==> src/rtl/sram_phase_sequencer.sv <==
// Sequences one shared SRAM port through idle/display, serial load, and an ordered
// chain of processing stages, with optional per-stage watchdog abort.
module sram_phase_sequencer #(
  parameter int NUM_STAGES    = 3,
  parameter int ADDR_W        = 18,
  parameter int DATA_W        = 16,
  parameter int LOAD_TIMEOUT  = 50000000,
  parameter int STAGE_TIMEOUT = 0
) (
  input  logic                                  Clock,
  input  logic                                  Reset,
  input  logic                                  Rx_line,
  input  logic [ADDR_W-1:0]                     Loader_address,
  input  logic [DATA_W-1:0]                     Loader_write_data,
  input  logic                                  Loader_we_n,
  input  logic [NUM_STAGES-1:0][ADDR_W-1:0]     Stage_address,
  input  logic [NUM_STAGES-1:0][DATA_W-1:0]     Stage_write_data,
  input  logic [NUM_STAGES-1:0]                 Stage_we_n,
  input  logic [ADDR_W-1:0]                     Display_address,
  input  logic [NUM_STAGES-1:0]                 Stage_finish,
  input  logic [NUM_STAGES-1:0]                 Stage_skip,
  output logic [ADDR_W-1:0]                     SRAM_address,
  output logic [DATA_W-1:0]                     SRAM_write_data,
  output logic                                  SRAM_we_n,
  output logic [NUM_STAGES-1:0]                 Stage_start,
  output logic                                  Loader_initialize,
  output logic                                  Loader_enable,
  output logic                                  Display_enable,
  output logic [$clog2(NUM_STAGES+2)-1:0]       Phase,
  output logic                                  Timeout_error
);

  localparam int PH_W  = $clog2(NUM_STAGES + 2);
  localparam int IDX_W = (NUM_STAGES > 1) ? $clog2(NUM_STAGES) : 1;
  localparam int LT_W  = (LOAD_TIMEOUT > 1) ? $clog2(LOAD_TIMEOUT) : 1;
  localparam int ST_W  = (STAGE_TIMEOUT > 1) ? $clog2(STAGE_TIMEOUT) : 1;

  typedef enum logic [1:0] {S_IDLE, S_LOAD, S_STAGE} state_t;

  state_t             state_q, state_d;
  logic [IDX_W-1:0]   stage_q, stage_d;
  logic [LT_W-1:0]    load_timer_q, load_timer_d;
  logic [ST_W-1:0]    stage_cnt_q, stage_cnt_d;
  logic [PH_W-1:0]    phase_q, phase_d;
  logic               init_q, init_d;
  logic               enable_q, enable_d;
  logic               disp_q, disp_d;
  logic               tout_q, tout_d;
  logic               advance;
  int                 first_idx;
  logic [IDX_W:0]     sel;

  // Returns {found, index} of the lowest unskipped stage at or above 'first'.
  function automatic logic [IDX_W:0] find_stage(input logic [NUM_STAGES-1:0] skip,
                                                input int first);
    logic [IDX_W:0] r;
    r = '0;
    for (int i = NUM_STAGES - 1; i >= 0; i--) begin
      if (i >= first && !skip[i]) r = {1'b1, IDX_W'(i)};
    end
    return r;
  endfunction

  always_ff @(posedge Clock or posedge Reset) begin
    if (Reset) begin
      state_q      <= S_IDLE;
      stage_q      <= '0;
      load_timer_q <= '0;
      stage_cnt_q  <= '0;
      phase_q      <= '0;
      init_q       <= 1'b0;
      enable_q     <= 1'b0;
      disp_q       <= 1'b1;
      tout_q       <= 1'b0;
    end else begin
      state_q      <= state_d;
      stage_q      <= stage_d;
      load_timer_q <= load_timer_d;
      stage_cnt_q  <= stage_cnt_d;
      phase_q      <= phase_d;
      init_q       <= init_d;
      enable_q     <= enable_d;
      disp_q       <= disp_d;
      tout_q       <= tout_d;
    end
  end

  always_comb begin
    state_d      = state_q;
    stage_d      = stage_q;
    load_timer_d = load_timer_q;
    stage_cnt_d  = stage_cnt_q;
    phase_d      = phase_q;
    init_d       = 1'b0;
    enable_d     = 1'b0;
    disp_d       = disp_q;
    tout_d       = tout_q;
    advance      = 1'b0;
    first_idx    = 0;
    sel          = '0;

    case (state_q)
      S_IDLE: begin
        disp_d = 1'b1;
        if (!Rx_line) begin
          state_d      = S_LOAD;
          init_d       = 1'b1;
          disp_d       = 1'b0;
          load_timer_d = '0;
          tout_d       = 1'b0;
          phase_d      = PH_W'(1);
        end
      end
      S_LOAD: begin
        enable_d = init_q;
        // Loader activity restarts the idle window even on the terminal count.
        if (!Loader_we_n) begin
          load_timer_d = '0;
        end else if (load_timer_q == LT_W'(LOAD_TIMEOUT - 1)) begin
          advance   = 1'b1;
          first_idx = 0;
        end else begin
          load_timer_d = load_timer_q + LT_W'(1);
        end
      end
      S_STAGE: begin
        if (Stage_finish[stage_q]) begin
          advance   = 1'b1;
          first_idx = int'(stage_q) + 1;
        end else if (STAGE_TIMEOUT > 0 && stage_cnt_q == ST_W'(STAGE_TIMEOUT - 1)) begin
          state_d = S_IDLE;
          phase_d = '0;
          disp_d  = 1'b1;
          tout_d  = 1'b1;
        end else if (STAGE_TIMEOUT > 0) begin
          stage_cnt_d = stage_cnt_q + ST_W'(1);
        end
      end
      default: begin
        state_d = S_IDLE;
        phase_d = '0;
        disp_d  = 1'b1;
      end
    endcase

    // Stage selection samples the skip mask only here.
    if (advance) begin
      sel = find_stage(Stage_skip, first_idx);
      if (sel[IDX_W]) begin
        state_d     = S_STAGE;
        stage_d     = sel[IDX_W-1:0];
        stage_cnt_d = '0;
        phase_d     = PH_W'(2) + PH_W'(sel[IDX_W-1:0]);
      end else begin
        state_d = S_IDLE;
        phase_d = '0;
        disp_d  = 1'b1;
      end
    end
  end

  always_comb begin
    Stage_start = '0;
    if (state_q == S_STAGE) Stage_start[stage_q] = 1'b1;
  end

  always_comb begin
    SRAM_address    = Display_address;
    SRAM_write_data = '0;
    SRAM_we_n       = 1'b1;
    case (state_q)
      S_LOAD: begin
        SRAM_address    = Loader_address;
        SRAM_write_data = Loader_write_data;
        SRAM_we_n       = Loader_we_n;
      end
      S_STAGE: begin
        SRAM_address    = Stage_address[stage_q];
        SRAM_write_data = Stage_write_data[stage_q];
        SRAM_we_n       = Stage_we_n[stage_q];
      end
      default: ;
    endcase
  end

  assign Phase             = phase_q;
  assign Loader_initialize = init_q;
  assign Loader_enable     = enable_q;
  assign Display_enable    = disp_q;
  assign Timeout_error     = tout_q;

endmodule

==> config.mk <==
export PLATFORM = ihp-sg13g2
export DESIGN_NAME = sram_phase_sequencer
export DESIGN_NICKNAME = d
export VERILOG_FILES = /design/src/rtl/sram_phase_sequencer.sv
export SDC_FILE = /design/constraint.sdc
export NUM_CORES = 1
export LEC_CHECK = 0
export ABC_AREA = 1
export BUFFER_PORTS_ARGS = -buffer_cell sg13g2_buf_2
export CAP_MARGIN = 20
export CORE_MARGIN = 17
export CORE_UTILIZATION = 41
export CTS_BUF_LIST = sg13g2_buf_8
export DETAILED_ROUTE_END_ITERATION = 10
export PLACE_DENSITY = 0.83
export SLEW_MARGIN = 20
export SYNTH_ARGS = -nofsm -noshare
export SYNTH_HDL_FRONTEND = slang
export SYNTH_SLANG_ARGS = --single-unit
==> constraint.sdc <==
create_clock -name Clock -period 1.45 [get_ports Clock]
set_clock_uncertainty 0.15 [all_clocks]
set_input_delay 0.0725 -clock Clock [delete_from_list [all_inputs] [get_ports Clock]]
set_output_delay 0.0725 -clock Clock [all_outputs]
set_load 0.03 [all_outputs]
==> impl_results.md, run 1 <==
- Least-Margin Pin Slew: 0.252 ns
- Via density: 6.06
- ANT cells: 0
- Worst-skew pair later-pin latency: 0.17 ns
- Max-cap violations: 0
- ANT nets after route: 0
- Share of Yosys cell area claimed by the top area cell type: approximately 36%
- Crit end category: register
- Clk buf depth: 2
- # IOs: roughly 210
- Average size of a mapped cell: 12.2 um2
- Initial core utilization: between 40% and 50%
- Synthesized netlist net count: 569
- First-pass GRT wire length: 26300 um
- GRT Resource Usage Total: between 10% and 20%
- DIE WIDTH: 143 um
- Core ar.: roughly 12000 um2
- Data required, critical path: approximately 1.3 ns
- Synth warn: 1
- Synth top cells by count: nand2_1, a22oi_1, dfrbpq_1, nor2_1
- Crit-path max FO: 6
- Total global routing overflow: 0
- Root buffer cell: buf_8
- Status: finished, violations left
- Synth top area cells: dfrbpq_1, a22oi_1, nand2_1, nand3_1, nor2_1
- DRT Pass-1 Iters: 5
- DRT Metal2 WL: 9290 um
- Final period util: 103%
- Largest net degree at the start of global routing: 9
- # Taps: 0
- Failing checks: negative setup slack
- Vias in the first global route: 3640
- TNS Setup: -0.0674 ns
- CP Launch Type: register
- Nets: about 880
- Pins over their slew limit: 0
- RD Place Congestion: roughly 0.55
- Period minus WS final: 1.50 ns
- Worst Hold Class: input pin to register
- Routed WL: 20400 um
- Synth Flop Type: dfrbpq_1
- Metal4 Routed Length: 1650 um
- Netlist cell types: 23
- Worst-path clk slew: 0.03 ns
- Slew margin rel.: 90.0%
- RSZ-0062 raised after global routing: true
- Clock H-tree levels: 3
- Initial antenna violation count: 0
- I/O Buffers: 210
- Register area share after synthesis: between 30% and 40%
- Drt wl/cell: 28.7 um
- Peak VDD IR: 0.00654 V
- Metal3 wire len: 9370 um
- Total vias in the final route: 4304
- Final worst slack: -0.0503 ns
- Setup slack, reg-to-reg: -0.05 ns
- Cell taking the most area after synthesis: dfrbpq_1
- FP Rows: 28
- Setup violations, final: 2
- Hold Slack: 0.0167 ns
- Die Y: 143 um
- Area growth, synth to finish: 67.5%
- Final Hold Fails: 0
- TritonCTS clock tree: built
- Fin util: 71.3%
- DPL Wire Length: 16500 um
- Top layer in use: Metal5
- Post-Synthesis Cells: 402
- Static Leak: roughly 280 nW
- Num CTS Buffers: 9
- Setup Crit Path Kind: register to register
- Synthesized area: between 4000 and 5000 um2
- # DRC: 0
- Share of cells above drive strength 1: 45.5%
- Register bit count reported by yosys: 36
- Critical Path AT: 1.39 ns
- Cell with the most instances after synthesis: nand2_1
- Pwr Density: 300 nW/um2
- CTS Sinks: 36
- Initial DRC count: 494
- # hold bufs at CTS: 0
- Die footprint: 20600 um2
- Fmax: between 600 and 700 MHz
- Max-fanout violation count: 0
==> registers in the layout, indices dropped and copies added (netlist names) <==
signal	cells
Loader_initialize	1
load_timer_q	26
stage_q	2
Phase	3
Loader_enable	1
Display_enable	1
state_q	2
==> path summary, 6_finish.rpt <==
| kind | from | to | depth (start not counted) |
|---|---|---|---|
| min | Stage_skip[1] | stage_q[0] | 4 |
| max in group asynchronous | Reset | load_timer_q[1] | 4 |
| max | load_timer_q[12] | load_timer_q[18] | 10 |
| min in group asynchronous | Reset | load_timer_q[16] | 2 |
| max reg2reg | load_timer_q[12] | load_timer_q[18] | 10 |
| min reg2reg | Loader_initialize | Loader_enable | 1 |
==> report_power, final <==
| part | switching [W] | total, W | internal, W |
|---|---|---|---|
| logic | 0.000179 | 0.000376 | 0.000197 |
| clock network | 0.000266 | 0.000729 | 0.000463 |
| registers | 0.00000607 | 0.00136 | 0.00136 |
| total | 0.000451 | 0.00247 | 0.00202 |
==> routing by layer <==
metal | up-vias | GRT usage [%]
Metal1 | 2042 | -
Metal2 | 1972 | 28.5
Metal3 | 288 | 18.2
Metal4 | 2 | 0.659
Metal5 | - | 0
==> kinds of logic (layout without fill, tap and decap cells) <==
kind of cell	Yosys count	count (layout)	share of synthesized area [%]
compound gates	100	100	21.2
xor+xnor	1	1	0.296
buf+inv	52	360	6.95
flops	36	36	35.9
other cells	1	1	0.148
simple gates	212	212	35.5
==> layout make-up <==
class,instances,area (um2)
clock inverter,4,21.8
multi-input combinational,313,2950
inverter,35,212
tie,1,7.26
clock buffer,9,212
timing repair buffer,312,3040
fill,525,3300
sequential,36,1780
==> per-stage QoR <==
stage	setup WS (ns)	area (um2)	total power (W)	cells
CTS	-0.00105	7560	0.00244	677
global placement	0.00696	7200	0.00171	656
floorplan	0.0298	4910	0.00150	402
finish	-0.0503	8230	0.00247	710
global route	-0.136	8230	0.00254	710
detailed placement	-0.0334	7200	0.00172	656
==> placed cells by master, fill, tap and decap left out, drive strengths merged <==
cell type,n
nor3,13
xnor2,1
a22oi,62
nor2b,18
o21ai,17
nand2b,3
nand3,31
a21oi,17
a221oi,4
and2,3
nand4,8
dfrbpq,36
inv,39
buf,321
nor2,42
tielo,1
nand2,94
==> timing repair <==
action,4_1_cts,5_1_grt
pin swaps,2,27
endpoints found under the setup margin,34,65
endpoints found under the hold margin,0,0
cloned,0,0
setup buffers,8,36
resized for setup,23,82
==> worst max-delay path: stages, from the launching register on <==
cell	delay [ns]
dfrbpq_1	0.19
nand2_2	0.08
nor2_2	0.09
nor2b_2	0.15
nand3_1	0.16
nand2_2	0.14
buf_8	0.11
nor2_2	0.06
buf_1	0.08
o21ai_1	0.11
a21oi_1	0.06
Note: power is estimated with default switching activity, not from simulation.
==> run 2: changes to the inputs <==
PLACE_DENSITY = unset   (was 0.83)
PLACE_DENSITY_LB_ADDON = 0.05   (was unset)
==> run 2 against run 1 <==
The run still ends with negative setup slack unresolved. Critical endpoint is now state_q[1]. Hold slack got worse by 0.0068 ns. Clock power barely moved. Power fell by 0.42%. Non-clock buffer count fell by 17. Design area fell by 2.5%.
==> impl_results.md, run 2 (synthesis results as in run 1) <==
- Setup slack, reg-to-reg: -0.02 ns (+0.03 ns)
- GRT Resource Usage Total: 11.5% (+0.015 points)
- I/O Buffers: 210 (unchanged)
- Fmax: 680 MHz (+2.0%)
- Core ar.: 11500 um2 (unchanged)
- Setup violations, final: 2 (unchanged)
- Metal4 Routed Length: 784 um (-52%)
- Via density: 5.89 (-2.8%)
- Static Leak: 281 nW (-0.19%)
- Sw Share: 18.2% (-0.034 points)
- Status: finished, violations left
- CP Launch Type: register
- Initial antenna violation count: 0 (unchanged)
- DPL Wire Length: 16000 um (-3.1%)
- Finished Layout Cells: 693 (-2.4%)
- Setup Crit Path Kind: register to register
- Clock H-tree levels: 3 (unchanged)
- RD Place Congestion: 0.534 (-2.2%)
- Hold Slack: 0.00985 ns (-0.00681 ns)
- Placed inst area: 7130 um2 (-1.0%)
- Initial core utilization: 42.6% (unchanged)
- # Taps: 0 (unchanged)
- Max-fanout violation count: 0 (unchanged)
- FP Rows: 28 (unchanged)
- Crit-path max FO: 5 (-1)
- First-pass GRT wire length: 26400 um (+0.44%)
- Total vias in the final route: 4085 (-5.1%)
- Die Y: 143 um (unchanged)
- TritonCTS clock tree: built
- Total global routing overflow: 0 (unchanged)
- DIE WIDTH: 143 um (unchanged)
- # IOs: 212 (unchanged)
- Internal power: 0.00201 W (-0.38%)
- Failing checks: negative setup slack
- Switching Power: 0.000448 W (-0.60%)
- Share of cells above drive strength 1: 46.2% (+0.68 points)
- Clk buf depth: 2 (unchanged)
- Period minus WS final: 1.47 ns (-0.0291 ns)
- ANT cells: 0 (unchanged)
- # DRC: 0 (unchanged)
- Clk pwr share: 29.7% (+0.2 points)
- Logic pwr share: 14.8% (-0.4 points)
- Metal3 wire len: 9200 um (-1.8%)
- Commonest cells after routing, fill and taps aside: buf_2, nand2_1, a22oi_1, buf_1, nand3_1
- DP Cell Count: 652 (-0.61%)
- Post-route cell area: 8020 um2 (-2.5%)
- Num CTS Buffers: 9 (unchanged)
- DRT Pass-1 Iters: 4 (-1)
- Pins over their slew limit: 0 (unchanged)
- Nets: 858 (-1.9%)
- CTS Sinks: 36 (unchanged)
- Worst Hold Class: input pin to register
- Area growth, synth to finish: 63.3%
- Top layer in use: Metal5
- Peak VDD IR: 0.00830 V (+27%)
- Largest net degree at the start of global routing: 9 (unchanged)
- Final Hold Fails: 0 (unchanged)
- Reg with most FFs: load_timer_q
- Commonest non-fill, non-tap cell in the layout: buf_2
- Die footprint: 20600 um2 (unchanged)
- Root buffer cell: buf_8
- Routed WL: 19400 um (-4.7%)
- Max-cap violations: 0 (unchanged)
- Critical Path AT: 1.37 ns (-0.02 ns)
- Least-Margin Pin Slew: 0.206 ns (-0.0453 ns)
- Pwr Density: 306 nW/um2 (+2.1%)
- Final worst slack: -0.0212 ns (+0.0291 ns)
- Initial DRC count: 278 (-44%)
- Final period util: 101% (-2.0 points)
- Sequential power share: 55.4% (+0.2 points)
- Max reg flops: 26 (unchanged)
- Drt wl/cell: 28.0 um (-2.3%)
- DRT Metal2 WL: 9400 um (+1.1%)
- Crit end category: register
- Vias in the first global route: 3773 (+3.7%)
- Data required, critical path: 1.35 ns (about the same)
- Slew margin rel.: 91.8% (+1.8 points)
- ANT nets after route: 0 (unchanged)
- Worst-skew pair later-pin latency: 0.17 ns (about the same)
- RSZ-0062 raised after global routing: true
- Worst-path clk slew: 0.03 ns (about the same)
==> run 2: cell types whose count changed in the layout (fill, tap and decap cells not counted), sizes merged <==
cell | previous run | this run
dlygate4sd3 | 0 | 1
buf | 321 | 303
==> run 2: power groups by stage <==
stage | clock network [W] | registers, W | logic, W
after floorplan | 0 | 0.00137 | 0.000124
after global placement | 0 | 0.00137 | 0.000339
after detailed placement | 0 | 0.00137 | 0.000345
after CTS | 0.000740 | 0.00136 | 0.000348
after global routing | 0.000782 | 0.00136 | 0.000386
final | 0.000731 | 0.00136 | 0.000365
==> run 2: path summary, 6_finish.rpt <==
kind | from | end | depth (start not counted)
max | load_timer_q[0] | state_q[1] | 11
min in group asynchronous | Reset | load_timer_q[1] | 2
max in group asynchronous | Reset | load_timer_q[24] | 4
min reg2reg | load_timer_q[15] | load_timer_q[15] | 2
min | Stage_skip[1] | Phase[0] | 4
max reg2reg | load_timer_q[0] | state_q[1] | 11
==> run 2: layout make-up <==
| cell class | instances | area [um2] |
|---|---|---|
| Inverter | 35 | 223 |
| Fill cell | 590 | 3510 |
| Clock inverter | 4 | 21.8 |
| Multi-Input combinational cell | 313 | 2910 |
| Clock buffer | 9 | 212 |
| Timing Repair Buffer | 295 | 2870 |
| Sequential cell | 36 | 1780 |
| Tie cell | 1 | 7.26 |
==> run 2: what timing repair did <==
item                                    in CTS  in global routing
endpoints found under the setup margin      33                 61
gates resized for setup                     24                 79
pin swaps                                    1                 32
endpoints found under the hold margin        2                  0
setup buffers                                5                 22
hold buffers                                 1                  0
==> run 2: worst max-delay path: stages, from the launching register on <==
cell and delay, ns:
dfrbpq_1 0.21, nand2_2 0.07, nor2_2 0.10, nand2_2 0.09
nor2b_2 0.06, nand3_1 0.12, buf_2 0.14, nand2_2 0.05
nor2_1 0.05, nor2b_2 0.11, buf_1 0.11, o21ai_1 0.08
==> run 2: routing by layer <==
layer / vias to the layer above / GRT usage (%)
Metal2: 1908 / 28.4
Metal1: 2013 / -
Metal3: 162 / 18.7
Metal5: - / 0
Metal4: 2 / 0.159
==> run 2: through the flow <==
| stage | total power [W] | setup slack, ns | util, % | TNS (ns) |
|---|---|---|---|---|
| floorplan | 0.00150 | 0.0298 | - | 0 |
| global placement | 0.00171 | 0.0443 | 61.8 | 0 |
| detailed placement | 0.00172 | 0.0209 | 61.8 | 0 |
| CTS | 0.00245 | 0.00800 | 65.2 | 0 |
| global route | 0.00253 | -0.0837 | 69.6 | -1.03 |
| finish | 0.00246 | -0.0212 | 69.6 | -0.0347 |
==> run 3: changes to the inputs <==
CORE_UTILIZATION = 45   (was 41)
clock period = 1.7 ns   (was 1.45 ns; I/O delays follow)
==> run 3 against run 2 <==
Critical path type is now register to primary output. Largest cell class unchanged. The run now ends clean. Non-clock buffer count is 29 lower. Sequential cell count stayed put. Highest routed layer unchanged. Clock-buffer cell count stayed put.
==> impl_results.md, run 3 (synthesis results as in run 1) <==
- Commonest non-fill, non-tap cell in the layout: buf_2
- Routed WL: 18400 um (-5.3%)
- Largest net degree at the start of global routing: 9 (unchanged)
- Least-Margin Pin Slew: 0.275 ns (+0.0683 ns)
- Sequential power share: 55.6% (+0.2 points)
- Initial core utilization: 46.2% (+3.6 points)
- Num CTS Buffers: 9 (unchanged)
- Via density: 6.09 (+3.2%)
- Total vias in the final route: 4041 (-1.1%)
- Slew margin rel.: 89.0% (-2.7 points)
- Share of cells above drive strength 1: 39.8% (-6.4 points)
- Reg with most FFs: load_timer_q
- Final Hold Fails: 0 (unchanged)
- Cells on worst reg2reg path: 12 (+1)
- Die footprint: 19200 um2 (-6.8%)
- Fin util: 70.0% (+0.47 points)
- Hold path startpoint: Stage_skip[2]
- Root buffer cell: buf_8
- Clock H-tree levels: 3 (unchanged)
- Crit end category: primary output
- CTS Sinks: 36 (unchanged)
- GRT Resource Usage Total: 12.3% (+0.78 points)
- RD Place Congestion: 0.614 (+15%)
- DRT Metal2 WL: 8710 um (-7.4%)
- Total global routing overflow: 0 (unchanged)
- Stages on worst setup path: 8 (-3)
- # DRC: 0 (unchanged)
- Critical path launch point: state_q[0]
- ANT nets after route: 0 (unchanged)
- Static Leak: 247 nW (-12%)
- Hold Slack: 0.00628 ns (-0.00357 ns)
- Commonest cells after routing, fill and taps aside: buf_2, nand2_1, a22oi_1, dfrbpq_1, buf_1
- Die Y: 138 um (-3.5%)
- Final period util: between 90% and 100%
- Pins over their slew limit: 0 (unchanged)
- Period minus WS final: 1.63 ns
- Family with the most delay on the worst path: buffers and inverters
- Max-cap violations: 0 (unchanged)
- Logic pwr share: 14.1% (-0.7 points)
- Core ar.: 10600 um2 (-7.8%)
- Area growth, synth to finish: 51.6%
- ANT cells: 0 (unchanged)
- Crit path max-delay cell type: dfrbpq_1
- Crit-path max FO: 8 (+3)
- Sw Share: 18.4% (+0.18 points)
- Worst-path clk slew: 0.03 ns (about the same)
- Switching Power: 0.000384 W (-14%)
- Status: completed
- TritonCTS clock tree: built
- Hold Path Depth: 4 (unchanged)
- First-pass GRT wire length: 26500 um (+0.24%)
- Worst Hold Class: input pin to register
- Setup violations, final: 0 (-2)
- Worst-skew pair later-pin latency: 0.17 ns (about the same)
- Peak VDD IR: 0.00479 V (-42%)
- Clk pwr share: 30.3% (+0.6 points)
- DIE WIDTH: 138 um (-3.5%)
- Critical path cell sequence: inv_2 > nor2_2 > buf_1 > buf_2 > buf_1 > a22oi_1 > nand3_1 > buf_2
- Internal power: 0.00170 W (-15%)
- # Taps: 0 (unchanged)
- I/O Buffers: 210 (unchanged)
- Pwr Density: 280 nW/um2 (-8.5%)
- Fmax: about 610 MHz
- Vias in the first global route: 3758 (-0.40%)
- Buf/Inv on CP: 5 (+3)
- Clk buf depth: 2 (unchanged)
- Max reg flops: 26 (unchanged)
- Initial antenna violation count: 0 (unchanged)
- Nets: 829 (-3.4%)
- CP Launch Type: register
- Metal3 wire len: 8290 um (-9.9%)
- Data required, critical path: 1.46 ns (+0.11 ns)
- DPL Wire Length: 15600 um (-2.4%)
- DRT Pass-1 Iters: 4 (unchanged)
- Max-fanout violation count: 0 (unchanged)
- Setup Crit Path Kind: register to primary output
- Largest stage delay on the critical path: 0.21 ns (about the same)
- Metal4 Routed Length: 1350 um (+73%)
- Drt wl/cell: 27.7 um (-1.2%)
- FP Rows: 27 (-3.6%)
- Initial DRC count: 345 (+24%)
- Critical Path AT: 1.39 ns (+0.02 ns)
- RR Startpoint: load_timer_q[9]
- # IOs: 212 (unchanged)
run 3: changes by cell type in the layout (fill, tap and decap cells not counted), moves of 7 or more:
| cell | previous run | this run |
|---|---|---|
| dfrbpq_2 | 7 | 0 |
| nand2_1 | 81 | 88 |
| buf_4 | 9 | 2 |
| nor2_2 | 17 | 8 |
| buf_8 | 24 | 12 |
| nand2_2 | 13 | 6 |
| buf_1 | 45 | 36 |
| dfrbpq_1 | 29 | 36 |
| nor2_1 | 25 | 34 |
run 3: repair_timing:
item,CTS,global route
cloned,0,0
hold endpoints to repair,1,0
endpoints found under the setup margin,26,40
hold buffers,1,0
pin swaps,0,3
setup buffers,0,15
resized for setup,4,23
run 3: stage by stage:
stage | instances | TNS, ns | area (um2) | power (W) | worst slack, ns
after global routing | 664 | -0.0292 | 7450 | 0.00215 | -0.0292
after CTS | 649 | 0 | 7260 | 0.00209 | 0.0199
after global placement | 635 | 0 | 7000 | 0.00145 | 0.0945
after floorplan | 402 | 0 | 4910 | 0.00128 | 0.267
after detailed placement | 635 | 0 | 7000 | 0.00146 | 0.0433
final | 664 | 0 | 7450 | 0.00209 | 0.0736
run 3: power by group through the flow:
stage               clock (W)  sequential, W  combinational (W)
finish               0.000632        0.00116           0.000295
CTS                  0.000639        0.00116           0.000292
global placement            0        0.00117           0.000284
detailed placement          0        0.00117           0.000290
global route         0.000676        0.00116           0.000314
floorplan                   0        0.00117           0.000106
run 3: cell type report:
cell class | count | area [um2]
inverters | 35 | 214
repair buffers | 266 | 2410
flip-flops and latches | 36 | 1760
fillers | 555 | 3180
clock inverters | 4 | 21.8
tie cells | 1 | 7.26
clock buffers | 9 | 212
multi-input cells | 313 | 2820
run 3: final timing paths:
path	end	slack (ns)
worst max-delay path	SRAM_address[13]	0.07
worst min-delay path	Phase[2]	0.006
worst max register to register	Phase[0]	0.13
worst min register to register	load_timer_q[15]	0.14
max in group asynchronous	load_timer_q[11]	0.81
min in group asynchronous	Phase[2]	0.08
run 3: metal layers:
metal	vias to the layer above	share of wire (%)	global-route usage [%]
Metal1	1954	-	-
Metal2	1874	47	30.7
Metal3	209	45	19.7
Metal4	4	7.4	0.218
Metal5	-	0.12	0
run 3: worst reg2reg max path: stages, from the launching register on:
cell and delay (ns):
dfrbpq_1 0.17, buf_1 0.11, nor2_1 0.13, nand2_1 0.08, nor2_1 0.07, nand3_1 0.16
buf_2 0.14, nand2_2 0.07, nor2_1 0.06, nor2b_2 0.09, inv_1 0.07, nor2_1 0.08
a21oi_1 0.07
